`config.mk`:
```
export PLATFORM = ihp-sg13g2
export DESIGN_NAME = alu_op_sequencer
export DESIGN_NICKNAME = d
export VERILOG_FILES = /design/src/rtl/alu_op_sequencer.sv
export SDC_FILE = /design/constraint.sdc
export NUM_CORES = 1
export LEC_CHECK = 0
export ABC_CLOCK_PERIOD_IN_PS = 1500
export BUFFER_PORTS_ARGS = -buffer_cell sg13g2_buf_2
export CORE_UTILIZATION = 45
export DETAILED_ROUTE_END_ITERATION = 8
export PLACE_DENSITY = 0.83
export SYNTH_ARGS = -nofsm -noshare
export SYNTH_HDL_FRONTEND = slang
export SYNTH_SLANG_ARGS = --single-unit
```
`constraint.sdc`:
```
create_clock -name iClk -period 1.5 [get_ports iClk]
set_clock_uncertainty 0.05 [all_clocks]
set_input_delay 0.15 -clock iClk [delete_from_list [all_inputs] [get_ports iClk]]
set_output_delay 0.15 -clock iClk [all_outputs]
set_load 0.1 [all_outputs]
```
`src/rtl/alu_op_sequencer.sv`:
```
// Request/response sequencer in front of the combinational ALU: latches one op, waits its settle count, returns Z.
// Optional build macro ALUSEQ_DIVZERO_TRAP_EN rejects DIV with a zero divisor instead of issuing it.
module alu_op_sequencer #(
  parameter int unsigned SETTLE_CYCLES        = 1,
  parameter int unsigned MULDIV_SETTLE_CYCLES = 4
) (
  input  logic        iClk,
  input  logic        iRst,
  input  logic        iReqValid,
  output logic        oReqReady,
  input  logic [31:0] iReqA,
  input  logic [31:0] iReqB,
  input  logic [3:0]  iReqCtrl,
  output logic [31:0] oAluA,
  output logic [31:0] oAluB,
  output logic [3:0]  oAluCtrl,
  input  logic [31:0] iAluHi,
  input  logic [31:0] iAluLo,
  input  logic        iAluZero,
  input  logic        iAluNeg,
  output logic        oRespValid,
  input  logic        iRespReady,
  output logic [31:0] oZHi,
  output logic [31:0] oZLo,
  output logic        oZero,
  output logic        oNeg,
  output logic        oErr
);

  localparam int unsigned DW = 32;
  localparam int unsigned CW = 4;

  localparam logic [1:0] S_IDLE = 2'd0;
  localparam logic [1:0] S_WAIT = 2'd1;
  localparam logic [1:0] S_DONE = 2'd2;

  localparam logic [CW-1:0] OP_MUL  = 4'h5;
  localparam logic [CW-1:0] OP_DIV  = 4'h6;
  localparam logic [CW-1:0] OP_LAST = 4'h9;

  localparam logic [CW-1:0] CNT_ALU    = CW'(SETTLE_CYCLES);
  localparam logic [CW-1:0] CNT_MULDIV = CW'(MULDIV_SETTLE_CYCLES);

  logic [1:0]    state_q, state_d;
  logic [CW-1:0] cnt_q, cnt_d;
  logic [DW-1:0] alu_a_d, alu_b_d;
  logic [CW-1:0] alu_ctrl_d;
  logic [DW-1:0] z_hi_d, z_lo_d;
  logic          zero_d, neg_d, err_d;
  logic          is_muldiv;
  logic          reject;

  // Handshake flags are decoded from state and forced low while reset is held.
  assign oReqReady  = (state_q == S_IDLE) && !iRst;
  assign oRespValid = (state_q == S_DONE) && !iRst;

  assign is_muldiv = (iReqCtrl == OP_MUL) || (iReqCtrl == OP_DIV);

`ifdef ALUSEQ_DIVZERO_TRAP_EN
  assign reject = (iReqCtrl > OP_LAST) || ((iReqCtrl == OP_DIV) && (iReqB == '0));
`else
  assign reject = (iReqCtrl > OP_LAST);
`endif

  // Next-state and next-register values.
  always_comb begin
    state_d    = state_q;
    cnt_d      = cnt_q;
    alu_a_d    = oAluA;
    alu_b_d    = oAluB;
    alu_ctrl_d = oAluCtrl;
    z_hi_d     = oZHi;
    z_lo_d     = oZLo;
    zero_d     = oZero;
    neg_d      = oNeg;
    err_d      = oErr;

    case (state_q)
      S_IDLE: begin
        if (iReqValid) begin
          if (reject) begin
            // Rejected ops leave the ALU operands untouched and answer immediately.
            state_d = S_DONE;
            err_d   = 1'b1;
            z_hi_d  = '0;
            z_lo_d  = '0;
            zero_d  = 1'b0;
            neg_d   = 1'b0;
          end else begin
            state_d    = S_WAIT;
            alu_a_d    = iReqA;
            alu_b_d    = iReqB;
            alu_ctrl_d = iReqCtrl;
            cnt_d      = is_muldiv ? CNT_MULDIV : CNT_ALU;
          end
        end
      end
      S_WAIT: begin
        // <= 1 also covers an out-of-range zero count without wrapping.
        if (cnt_q <= 4'd1) begin
          state_d = S_DONE;
          cnt_d   = '0;
          z_hi_d  = iAluHi;
          z_lo_d  = iAluLo;
          zero_d  = iAluZero;
          neg_d   = iAluNeg;
          err_d   = 1'b0;
        end else begin
          cnt_d = cnt_q - 4'd1;
        end
      end
      S_DONE: begin
        if (iRespReady) begin
          state_d = S_IDLE;
        end
      end
      default: state_d = S_IDLE;
    endcase
  end

  // State and output registers.
  always_ff @(posedge iClk) begin
    if (iRst) begin
      state_q  <= S_IDLE;
      cnt_q    <= '0;
      oAluA    <= '0;
      oAluB    <= '0;
      oAluCtrl <= '0;
      oZHi     <= '0;
      oZLo     <= '0;
      oZero    <= 1'b0;
      oNeg     <= 1'b0;
      oErr     <= 1'b0;
    end else begin
      state_q  <= state_d;
      cnt_q    <= cnt_d;
      oAluA    <= alu_a_d;
      oAluB    <= alu_b_d;
      oAluCtrl <= alu_ctrl_d;
      oZHi     <= z_hi_d;
      oZLo     <= z_lo_d;
      oZero    <= zero_d;
      oNeg     <= neg_d;
      oErr     <= err_d;
    end
  end

endmodule

```
======== Yosys cells after proc, flatten, opt, wreduce, memory -nomap -nowiden ========
Index checks and enable logic that the tools add are counted.
cells by class
  $add $sub $neg .......................... 1
  multipliers ............................. 0
  divide/modulo/power cells ............... 0
  magnitude comparators ................... 2
  equal/unequal tests ..................... 9
  shift-type cells ........................ 0
  muxes and demuxes ....................... 26
  bitwise gates (word level) .............. 1
  reductions and logical operators ........ 10
operator list
  kind                 count
  $mux 32              4
  $pmux 32 s2          2
  $mux 4               3
  $ne 2x2->1 const B   5
  $reduce_and 3->1     3
  $eq 4x3->1 const B   2
  $mux 2               4
  $pmux 4 s2           1
  $mux 1               7
  $pmux 1 s2           3
  $pmux 2 s3           1
  $gt 4x4->1 const B   1
  $le 4x1->1 const B   1
  $reduce_and 4->1     1
  $sub 4x1->4 const B  1
  $mux 3               1
  $eq 2x1->1 const B   1
  $eq 2x2->1 const B   1
  $logic_and 1x1->1    2
  $logic_not 2->1      1
  $reduce_bool 2->1    1
  $logic_not 1->1      1
  $logic_or 1x1->1     1
  $not 1->1            1
word-level totals
  register bits after elaboration ......... 141
  bits in latches ......................... 0
  RAM bits ................................ 0
  ROM bits ................................ 0
  input bits .............................. 138
  logic and storage cells ................. 59
  memories ................................ 0

======== Longest topological paths before layout ========
Gate-level depths: netlist (run 1).
  depth after elaboration ................. 6
  gate-level depth with buffers ........... 7
  gate-level depth less buffers ........... 4

======== Worst setup path before layout (run 1) ========
OpenSTA, ideal clock, no wires.
  path type ............................... in2out
  start point ............................. in iRst
  end point ............................... out oReqReady
  arrival time ............................ 1344 ps
  setup slack ............................. -44 ps
  cell stages on the path ................. 3
  buffers on the path ..................... 2
  cells stage by stage .................... buf_1 -> buf_1 -> nor3_1
between the ends
  word-level cells in the longest chain between the ends .. 2
ends and longest elaborated chain
  what               RTL line  RTL
  from (decl)        8         input logic iRst,
  $logic_not 1->1    54        assign oReqReady = (state_q == S_IDLE) && !iRst;
  $logic_and 1x1->1  54
  to (decl)          10        output logic oReqReady,
No other way between the ends.

======== Worst setup path in the final report (run 1) ========
  start point ............................. in iReqCtrl[2]
  end point ............................... reg oAluB[10]
between the ends
  word-level cells in the longest chain between the ends .. 3
ends and longest elaborated chain
  what                               RTL line  RTL
  from (decl)                        13        input logic [3:0] iReqCtrl,
  $gt 4x4->1                         62        assign reject = (iReqCtrl > OP_LAST);
  $not 1->1 (no source line)         n/a
  $reduce_and 3->1 (no source line)  n/a
  to (signal assigned)               138       oAluB <= alu_b_d;
  to (decl)                          15        output logic [31:0] oAluB,
No other way between the ends.
A chain may end at the register's enable or synchronous reset.

==> impl_summary.txt, run 1 <==
----------------------------------------------------
[Timing]
  Final critical-path required period ... 1.46 ns
  Slew margin rel. ... 0.849
  Pins over their fanout limit ... 1
  Setup repair after global routing missed its margin ... false
  Final setup vio count ... 0
  Final hold viol count ... 0
  Achievable clock frequency ... 687 MHz
  Final worst-path cycle share ... 0.970
  Count of final max-slew check failures ... 0
  Measured slew at the worst slew-check pin ... 0.379 ns
  Worst slack on hold paths ... 0.0762 ns

[Detailed routing]
  Number of design-rule violations left by the first detailed-router iteration ... 471
  Wirelength per Cell ... 29.3 um
  DR vias/cell ... 5.51
  Post-detailed-route DRC marker count ... 0
  Antenna-violating nets left ... 0
  Pre-Repair DR Iteration Count ... 7
  Overall via count from detail_route ... 7087
  Total Wirelength ... 37.7 mm

[Power and ir drop]
  IR drop worst, VDD ... 7830 uV
  Sum of internal, switching and leakage power ... 11600 uW
  Leakage power figure ... 0.553 uW
  Power Density ... 624 nW/um2

[Floorplan]
  Core area ... 24500 um2
  I/O pin cnt ... 275
  Initial core utilization ... 0.462
  Tap cell instance count ... 0
  Floorplan row count ... 41
  Vertical die dimension ... 194 um
  Area of the die ... 37400 um2
  Width of the die ... 194 um

[Status]
  Violations in the final reports ... fanout limit
  Result of the run ... complete, but fails checks

[Clock tree]
  H-Tree Depth ... 5
  Root Driver ... buf_8
  CTS Sinks ... 141
  Clock network latency to the later pin of the worst-skew pair ... 0.37 ns
  Max Root-Sink Buffers ... 3
  TritonCTS clock tree ... done
  Clock slew seen by the registers of the worst setup and hold paths ... 0.03 ns
  Clock buffers created by TritonCTS ... 49

[Finish]
  Ant diodes ... 0
  Share of layout cells above drive strength 1 ... 0.266
  Share of the core filled with cells in the final layout ... 0.762
  Count of fill cells added during filler insertion ... 916
  Final layout net count ... 1414
  Post-route standard cell area excluding fillers ... 18700 um2
  P&R area growth vs syn ... 65.0%

[Synth]
  Number of warnings reported in the yosys synthesis log ... 1
  Synth unique cells ... 29
  Avg Synthesized Cell Area ... 17.5 um2
  Dominant cells by area after synthesis ... dfrbpq_1, nand2_1, a21oi_1, nand2b_1, o21ai_1
  Number of standard cells after synthesis ... 645
  Dominant cell type by area after synthesis ... dfrbpq_1
  Post-synthesis sequential element count ... 141
  Post-synthesis instance area ... 11300 um2
  Portion of the post-synthesis area used by sequential elements ... 0.611
  Proportion of netlist area held by the largest area contributor ... 0.611

[Setup path]
  Biggest fanout along the worst timing path ... 8
  Critical path data required time ... 1.68 ns
  Data arrival time of the worst path ... 1.64 ns
  Type of origin of the critical path ... input port
  Crit. End Element ... flop
  Worst Setup Path Type ... in2reg

[GRT]
  Maximum number of pins on one net before global-route repair ... 17
  Via count of the first global-routing pass ... 6945
  Total global routing overflow ... 0
  Total Routing Usage GR ... 0.131
  Wire length of the first global-routing pass ... 54.0 mm
  Number of antenna violations at the first check in global routing ... 0

[Flow run]
  Maximum Capacitance Violations ... 0

[Placed design]
  IO buf count ... 274
  RePlAce Congestion ... 0.595
  Instance area at placement ... 14800 um2
  DP Wirelength ... 22.4 mm

[Hold path]
  Hold Path Class ... in2reg

----------------------------------------------------
-- metal layers --
layer / wire (um) / GRT usage / vias to the layer above
Metal2: 19400 / 0.345 / 3304
Metal5: 7 / 0 / -
Metal1: - / - / 3354
Metal4: 3120 / 0.0136 / 4
Metal3: 15200 / 0.184 / 425
-- where the power goes --
part,internal (uW),switching [uW]
clock,3190,1430
sequential,5330,76.2
combinational,535,1070
-- what timing repair did --
item                       4_1_cts  5_1_grt
hold buffers                   136        1
setup buffers                    0        2
gates resized for setup          0        2
setup endpoints to repair        0        7
hold endpoints to repair       136        1
-- cells by family after synthesis --
logic type | count (synthesis) | synth area share
xor+xnor | 1 | 0.00128
flops | 141 | 0.611
compound gates | 150 | 0.123
simple gates | 296 | 0.208
buf+inv | 56 | 0.0562
other cells | 1 | 0.000642
-- cells in the final DEF (no fill, tap or decap) --
cell type	netlist	final
a21oi_2	1	1
buf_1	21	64
nor2b_1	3	3
nor2_1	2	2
tiehi	1	141
dfrbpq_1	141	141
o21ai_1	71	71
buf_16	0	16
nand4_1	1	1
a21oi_1	73	73
nand2_1	203	203
a221oi_1	2	2
and2_1	1	1
or2_1	1	1
buf_8	11	34
nor3_2	1	1
nand2b_1	71	71
nand3_1	1	1
inv_1	6	19
nand3b_1	2	2
xnor2_1	1	1
a21o_1	2	2
and3_2	0	1
nor4_2	1	1
dlygate4sd3_1	0	137
buf_2	13	284
and3_1	2	1
a22oi_1	1	1
buf_4	5	4
nor4_1	2	2
or3_1	1	1
nor3_1	4	4
-- final cells by class --
| cell class | count | area (um2) | area share |
|---|---|---|---|
| flip-flops and latches | 141 | 6910 | 0.370 |
| repair buffers | 490 | 5360 | 0.287 |
| multi-input cells | 447 | 3760 | 0.201 |
| clock buffers | 49 | 1500 | 0.0806 |
| tie cells | 141 | 1020 | 0.0549 |
| clock inverters | 13 | 70.8 | 0.00379 |
| inverters | 6 | 32.7 | 0.00175 |
-- sequential cells by signal, indices dropped and copies added, names as in the netlist, 2 cells and up --
signal    count
oZHi         32
state_q       2
oAluB        32
cnt_q         4
oAluCtrl      4
oAluA        32
oZLo         32
-- cells in the mapped netlist, drive strengths merged --
| cell | instances |
|---|---|
| nand2 | 203 |
| o21ai | 71 |
| buf | 50 |
| xnor2 | 1 |
| nor4 | 3 |
| nand3 | 1 |
| nand4 | 1 |
| a22oi | 1 |
| nand2b | 71 |
| dfrbpq | 141 |
| nor2 | 2 |
| or3 | 1 |
| a221oi | 2 |
| or2 | 1 |
| and2 | 1 |
| inv | 6 |
| and3 | 2 |
| nor3 | 5 |
| tiehi | 1 |
| a21o | 2 |
| a21oi | 74 |
| nor2b | 3 |
| nand3b | 2 |
-- path summary, 6_finish.rpt --
check | endpoint | from | depth (start not counted) | slack, ns
setup / recovery | oAluB[10] | iReqCtrl[2] | 9 | 0.04
hold / removal | oAluA[19] | iRst | 3 | 0.08
setup reg to reg | oAluB[10] | state_q[1] | 7 | 0.11
hold reg to reg | oZLo[5] | oZLo[5] | 2 | 0.25
-- per-stage QoR --
step | std cells | worst slack [ns] | setup TNS (ns)
2_1_floorplan | 785 | -0.0444 | -0.0888
5_1_grt | 1287 | 0.00103 | 0
6_report | 1287 | 0.0449 | 0
3_3_place_gp | 1085 | 0.240 | 0
3_5_place_dp | 1086 | 0.113 | 0
4_1_cts | 1284 | 0.0713 | 0
-- worst max-delay path, stage by stage --
cell,delay (ns)
dlygate4sd3_1,0.39
buf_2,0.10
o21ai_1,0.16
and3_2,0.23
buf_8,0.11
buf_2,0.08
buf_1,0.16
nand2_1,0.13
a21oi_1,0.12
(Power assumes the default switching activity.)
==> run 2: changes to the inputs <==
- PLACE_DENSITY: 0.83 -> default
- PLACE_DENSITY_LB_ADDON: default -> 0.05
==> impl_summary.txt, run 2 (same netlist as run 1, synthesis figures left out) <==
----------------------------------------------------
[Finish]
  P&R area growth vs syn ... 64.8%
  Count of fill cells added during filler insertion ... 1012 (+10%)
  Most frequent cells in the layout ... buf_2, nand2_1, dfrbpq_1, tiehi, dlygate4sd3_1
  Share of layout cells above drive strength 1 ... 0.271 (+0.00572)
  Ant diodes ... 0 (unchanged)
  Share of the core filled with cells in the final layout ... 0.761 (-0.000964)
  Final layout net count ... 1409 (-0.35%)
  Filler-free cell count of the finished design ... 1282 (-0.39%)
  Most frequent standard cell in the layout excluding fill and tap cells ... buf_2

[Setup path]
  Length in cells of the worst reg-to-reg path ... 8 (+1)
  Cell type of the slowest stage on the worst timing path ... dlygate4sd3_1
  Critical path buffers and inverters ... 4 (-1)
  Crit. End Element ... flop
  Slowest Stage Delay on Critical Path ... 0.38 ns (about the same)
  Sequence of cells on the critical path ... dlygate4sd3_1, buf_2, o21ai_1, and3_1, buf_2, buf_1, nand2_1, a21oi_1
  Biggest fanout along the worst timing path ... 8 (unchanged)
  Most frequent cell on the critical path ... buf_2
  Data arrival time of the worst path ... 1.58 ns (-0.06 ns)
  Reg2reg setup slack ... 0.13 ns (+0.02 ns)
  Timing startpoint of the critical path ... iReqCtrl[1]
  Worst Setup Path Type ... in2reg
  Type of origin of the critical path ... input port
  Critical path data required time ... 1.69 ns (about the same)
  Startpoint of the most critical register-to-register path ... state_q[0]
  Endpoint of the lowest-slack register-to-register path ... oZLo[18]
  Largest delay contributor family on the critical path ... buffers and inverters

[Placed design]
  IO buf count ... 274 (unchanged)
  Pre-CTS setup slack ... 0.184 ns (+0.0706 ns)
  DP Wirelength ... 22.5 mm (+0.17%)
  RePlAce Congestion ... 0.598 (+0.44%)
  Number of placed cells counting well taps ... 1084 (-0.18%)

[Detailed routing]
  Metal3 routed WL ... 13.7 mm (-10%)
  Pre-Repair DR Iteration Count ... 4 (-3)
  Total Wirelength ... 32.0 mm (-15%)
  Detailed-routing wirelength on Metal2 ... 17.4 mm (-11%)
  DR vias/cell ... 4.95 (-10%)
  Antenna-violating nets left ... 0 (unchanged)
  Overall via count from detail_route ... 6350 (-10%)
  Post-detailed-route DRC marker count ... 0 (unchanged)
  Metal4 WL post-DR ... 967 um (-69%)
  Number of design-rule violations left by the first detailed-router iteration ... 353 (-25%)
  Wirelength per Cell ... 24.9 um (-15%)

[Clock tree]
  TritonCTS clock tree ... done
  Post-cts repair resize count ... 0 (unchanged)
  Root Driver ... buf_8
  CTS Hold Buffers Added ... 136 (unchanged)
  Clock slew seen by the registers of the worst setup and hold paths ... 0.03 ns (about the same)
  Clock buffers created by TritonCTS ... 49 (unchanged)
  Number of buffers inserted by post-CTS setup repair ... 0 (unchanged)
  CTS Sinks ... 141 (unchanged)
  Clock network latency to the later pin of the worst-skew pair ... 0.37 ns (about the same)
  H-Tree Depth ... 5 (unchanged)
  Max Root-Sink Buffers ... 3 (unchanged)

[GRT]
  Wire length of the first global-routing pass ... 47.2 mm (-13%)
  Maximum number of pins on one net before global-route repair ... 17 (unchanged)
  Total global routing overflow ... 0 (unchanged)
  Number of antenna violations at the first check in global routing ... 0 (unchanged)
  Via count of the first global-routing pass ... 6722 (-3.2%)
  Total Routing Usage GR ... 0.112 (-0.0195)

[Floorplan]
  I/O pin cnt ... 275 (unchanged)
  Vertical die dimension ... 194 um (unchanged)
  Initial core utilization ... 0.462 (unchanged)
  Tap cell instance count ... 0 (unchanged)
  Width of the die ... 194 um (unchanged)
  Floorplan row count ... 41 (unchanged)
  Area of the die ... 37400 um2 (unchanged)
  Core area ... 24500 um2 (unchanged)

[Hold path]
  Worst hold path endpoint ... oAluA[14]
  Number of cells on the worst hold path ... 3 (unchanged)
  Hold Path Class ... in2reg
  Min-Delay Startpoint ... iRst

[Power and ir drop]
  Leakage power figure ... 0.531 uW (-3.9%)
  IR drop worst, VDD ... 6820 uV (-13%)
  Power Density ... 618 nW/um2 (-0.89%)
  Sum of internal, switching and leakage power ... 11500 uW (-1.0%)

[Timing]
  Final critical-path required period ... 1.39 ns (-0.0686 ns)
  Worst setup slack after layout ... 0.113 ns (+0.0686 ns)
  Measured slew at the worst slew-check pin ... 0.382 ns (+0.00309 ns)
  Final hold viol count ... 0 (unchanged)
  Setup repair after global routing missed its margin ... false
  Pins over their fanout limit ... 1 (unchanged)
  Slew margin rel. ... 0.848 (-0.00123)
  Count of final max-slew check failures ... 0 (unchanged)
  Final worst-path cycle share ... 0.924 (-0.0458)
  Final setup vio count ... 0 (unchanged)
  Total negative slack for setup checks ... 0 ns (unchanged)
  Achievable clock frequency ... 721 MHz (+4.9%)

[Flow run]
  Maximum Capacitance Violations ... 0 (unchanged)

[Status]
  Result of the run ... complete, but fails checks
  Violations in the final reports ... fanout limit

----------------------------------------------------
## run 2: changes by cell type in the layout (fill, tap and decap cells not counted), sizes merged
| cell | before | now |
|---|---|---|
| buf | 402 | 398 |
| dlygate4sd3 | 137 | 136 |
## run 2: stage by stage
stage / hold slack (ns) / instance area (um2)
floorplan: 0.196 / 12300
global placement: 0.235 / 14800
detailed placement: 0.237 / 14800
CTS: 0.0523 / 18600
global route: 0.0550 / 18600
finish: 0.0711 / 18600
## run 2: layer usage
layer   global-route usage  part of all wire  vias up
Metal5                   0           0.00016        -
Metal4             0.00428             0.030        2
Metal3               0.168              0.43      125
Metal2               0.287              0.54     2880
Metal1                   -                 -     3343
## run 2: layout make-up
| class | instances | area, um2 | share of cell area |
|---|---|---|---|
| clock buffer | 49 | 1500 | 0.0807 |
| clock inverter | 13 | 70.8 | 0.00380 |
| inverter | 6 | 32.7 | 0.00175 |
| multi-input combinational | 447 | 3760 | 0.202 |
| sequential | 141 | 6910 | 0.371 |
| tie | 141 | 1020 | 0.0549 |
| timing repair buffer | 485 | 5340 | 0.286 |
## run 2: tightest hold or removal path: cells and delay by family
| family | cells | cell delay (ns) |
|---|---|---|
| buffers and inverters | 2 | 0.26 |
| AO/OA/AOI/OAI | 1 | 0.04 |
## run 2: worst max path at each step
stage	cells past startpoint	slack, ns	endpoint
after floorplan	3	-0.04	oReqReady
final	8	0.11	oAluB[24]
after global placement	8	0.20	oZLo[14]
after CTS	3	0.16	oRespValid
after detailed placement	7	0.18	oAluA[7]
after global routing	8	0.03	oZLo[14]
## run 2: power by group
part           internal (uW)  total, uW  switching, uW
clock network           3180       4560           1380
logic                    531       1560           1030
registers               5330       5400           64.0
total                   9050      11500           2470
==> run 3: changes to the inputs <==
- ABC_CLOCK_PERIOD_IN_PS: 1500 -> 1300
- CORE_ASPECT_RATIO: default -> 2
- clock period: 1.5 -> 1.3 ns (I/O delays scaled with it)
==> impl_summary.txt, run 3 (same netlist as run 1, synthesis figures left out) <==
----------------------------------------------------
[Power and ir drop]
  NetSw ... 2860 uW (+16%)
  Clock power frac ... 0.393 (-0.003)
  Leakage power figure ... 0.524 uW (-1.4%)
  Sw Ratio ... 0.214 (-0.000357)
  Power share of the combinational group ... 0.141 (+0.006)
  Fraction of power consumed by sequential logic ... 0.466 (-0.003)
  Power Density ... 704 nW/um2 (+14%)
  Sum of internal, switching and leakage power ... 13400 uW (+16%)
  IR drop worst, VDD ... 29500 uV (+330%)
  Int Power ... 10500 uW (+16%)

[Hold path]
  Hold Path Class ... in2reg
  Number of cells on the worst hold path ... 4 (+1)
  Min-Delay Startpoint ... iReqCtrl[1]
  Worst hold path endpoint ... oErr

[GRT]
  Total Routing Usage GR ... 0.114 (+0.00228)
  Total global routing overflow ... 0 (unchanged)
  Via count of the first global-routing pass ... 6765 (+0.64%)
  Number of antenna violations at the first check in global routing ... 0 (unchanged)
  Wire length of the first global-routing pass ... 48.2 mm (+2.2%)
  Maximum number of pins on one net before global-route repair ... 17 (unchanged)

[Finish]
  Post-route standard cell area excluding fillers ... 19000 um2 (+2.0%)
  Most frequent cells in the layout ... buf_2, nand2_1, tiehi
  Count of fill cells added during filler insertion ... 949 (-6.2%)
  Ant diodes ... 0 (unchanged)
  Filler-free cell count of the finished design ... 1293 (+0.86%)
  Share of layout cells above drive strength 1 ... 0.289 (+0.0178)
  Share of the core filled with cells in the final layout ... 0.778 (+0.0170)
  P&R area growth vs syn ... 68.0%
  Final layout net count ... 1420 (+0.78%)
  Most frequent standard cell in the layout excluding fill and tap cells ... buf_2

[Floorplan]
  Floorplan row count ... 58 (+41%)
  Width of the die ... 147 um (-24%)
  I/O pin cnt ... 275 (unchanged)
  Vertical die dimension ... 259 um (+34%)
  Initial core utilization ... 0.463 (+0.00113)
  Core area ... 24400 um2 (-0.24%)
  Area of the die ... 38100 um2 (+1.8%)
  Tap cell instance count ... 0 (unchanged)

[Status]
  Result of the run ... complete, but fails checks
  Violations in the final reports ... fanout limit

[Timing]
  Final worst-path cycle share ... 0.959
  Pins over their fanout limit ... 1 (unchanged)
  Setup repair after global routing missed its margin ... true
  Final setup vio count ... 0 (unchanged)
  Slew margin rel. ... 0.905 (+0.0577)
  Final hold viol count ... 0 (unchanged)
  Achievable clock frequency ... 802 MHz
  Worst setup slack after layout ... 0.0533 ns (-0.0602 ns)
  Final critical-path required period ... 1.25 ns
  Measured slew at the worst slew-check pin ... 0.237 ns (-0.145 ns)
  Count of final max-slew check failures ... 0 (unchanged)

[Placed design]
  RePlAce Congestion ... 0.601 (+0.54%)
  DP Wirelength ... 22.4 mm (-0.22%)
  IO buf count ... 274 (unchanged)
  Pre-CTS setup slack ... 0.00526 ns (-0.179 ns)
  Number of placed cells counting well taps ... 1091 (+0.65%)
  Instance area at placement ... 15000 um2 (+1.0%)

[Detailed routing]
  Pre-Repair DR Iteration Count ... 5 (+1)
  DR vias/cell ... 4.95 (-0.16%)
  Number of design-rule violations left by the first detailed-router iteration ... 248 (-30%)
  Metal3 routed WL ... 15.0 mm (+9.8%)
  Metal4 WL post-DR ... 706 um (-27%)
  Total Wirelength ... 32.3 mm (+1.1%)
  Detailed-routing wirelength on Metal2 ... 16.7 mm (-4.0%)
  Antenna-violating nets left ... 0 (unchanged)
  Overall via count from detail_route ... 6394 (+0.69%)
  Wirelength per Cell ... 25.0 um (+0.28%)
  Post-detailed-route DRC marker count ... 0 (unchanged)

[Setup path]
  Biggest fanout along the worst timing path ... 8 (unchanged)
  Length in cells of the worst reg-to-reg path ... 7 (-1)
  Reg2reg setup slack ... 0.12 ns (about the same)
  Largest delay contributor family on the critical path ... buffers and inverters
  Data arrival time of the worst path ... 1.43 ns (-0.15 ns)
  Crit. End Element ... flop
  Critical path buffers and inverters ... 5 (+1)
  Worst Setup Path Type ... in2reg
  Slowest Stage Delay on Critical Path ... 0.37 ns (about the same)
  Cell type of the slowest stage on the worst timing path ... dlygate4sd3_1
  Type of origin of the critical path ... input port
  Number of stages on the worst setup path ... 9 (+1)
  Endpoint of the lowest-slack register-to-register path ... oZLo[17]
  Sequence of cells on the critical path ... dlygate4sd3_1, buf_2, o21ai_1, nand3_1, buf_4, buf_4, buf_2, nand2_1, a21oi_1
  Critical path data required time ... 1.49 ns (-0.20 ns)
  Startpoint of the most critical register-to-register path ... cnt_q[3]

[Flow run]
  Maximum Capacitance Violations ... 0 (unchanged)

[Clock tree]
  TritonCTS clock tree ... done
  Clock buffers created by TritonCTS ... 49 (unchanged)
  Clock network latency to the later pin of the worst-skew pair ... 0.36 ns (about the same)
  Max Root-Sink Buffers ... 3 (unchanged)
  Clock slew seen by the registers of the worst setup and hold paths ... 0.03 ns (about the same)
  H-Tree Depth ... 5 (unchanged)
  Root Driver ... buf_8
  CTS Sinks ... 141 (unchanged)

----------------------------------------------------
[run 3: cell types whose count changed in the layout (fill, tap and decap cells not counted), sizes merged]
cell	change
buf	+10
dlygate4sd3	+1
[run 3: final cells by class]
class	count	area [um2]	share of cell area
Tie cell	141	1020	0.0539
Clock inverter	13	70.8	0.00372
Sequential cell	141	6910	0.364
Multi-Input combinational cell	447	3780	0.199
Timing Repair Buffer	496	5680	0.299
Inverter	6	32.7	0.00172
Clock buffer	49	1500	0.0792
[run 3: worst max-delay path by stage]
stage                startpoint     endpoint  slack [ns]
global placement    iReqCtrl[1]     oAluA[3]        0.05
detailed placement  iReqCtrl[1]     oAluA[3]       0.005
floorplan                  iRst    oReqReady       -0.20
finish              iReqCtrl[2]     oAluB[6]        0.05
CTS                 iReqCtrl[2]     oAluA[3]       0.003
global route        iReqCtrl[2]  oAluCtrl[0]       -0.02
[run 3: power by group through the flow]
| stage | combinational (uW) | sequential (uW) | clock, uW |
|---|---|---|---|
| 2_1_floorplan | 438 | 6940 | 0 |
| 3_3_place_gp | 1540 | 6270 | 0 |
| 3_5_place_dp | 1540 | 6270 | 0 |
| 4_1_cts | 1810 | 6230 | 5280 |
| 5_1_grt | 1980 | 6240 | 5500 |
| 6_report | 1890 | 6230 | 5250 |
[run 3: metal layers]
metal,share of wire,track usage,up-vias
Metal1,-,-,3360
Metal2,0.51,0.286,2917
Metal3,0.46,0.181,117
Metal4,0.022,0.000607,0
Metal5,0,0,-
[run 3: through the flow]
step	hold WS (ns)	TNS, ns
global placement	0.232	0
detailed placement	0.238	0
CTS	0.0681	0
global route	0.0978	-0.0652
floorplan	0.176	-0.409
finish	0.0856	0
[run 3: tightest hold or removal path: stages]
cell and delay (ns):
buf_2 0.07, or2_1 0.12, nand4_1 0.06, a221oi_1 0.07
[run 3: what timing repair did]
| item | 4_1_cts | 5_1_grt |
|---|---|---|
| pin swaps | 1 | 7 |
| endpoints found under the setup margin | 2 | 73 |
| endpoints found under the hold margin | 136 | 0 |
| hold buffers | 137 | 0 |
| gates resized for setup | 5 | 35 |
| setup buffers | 0 | 3 |
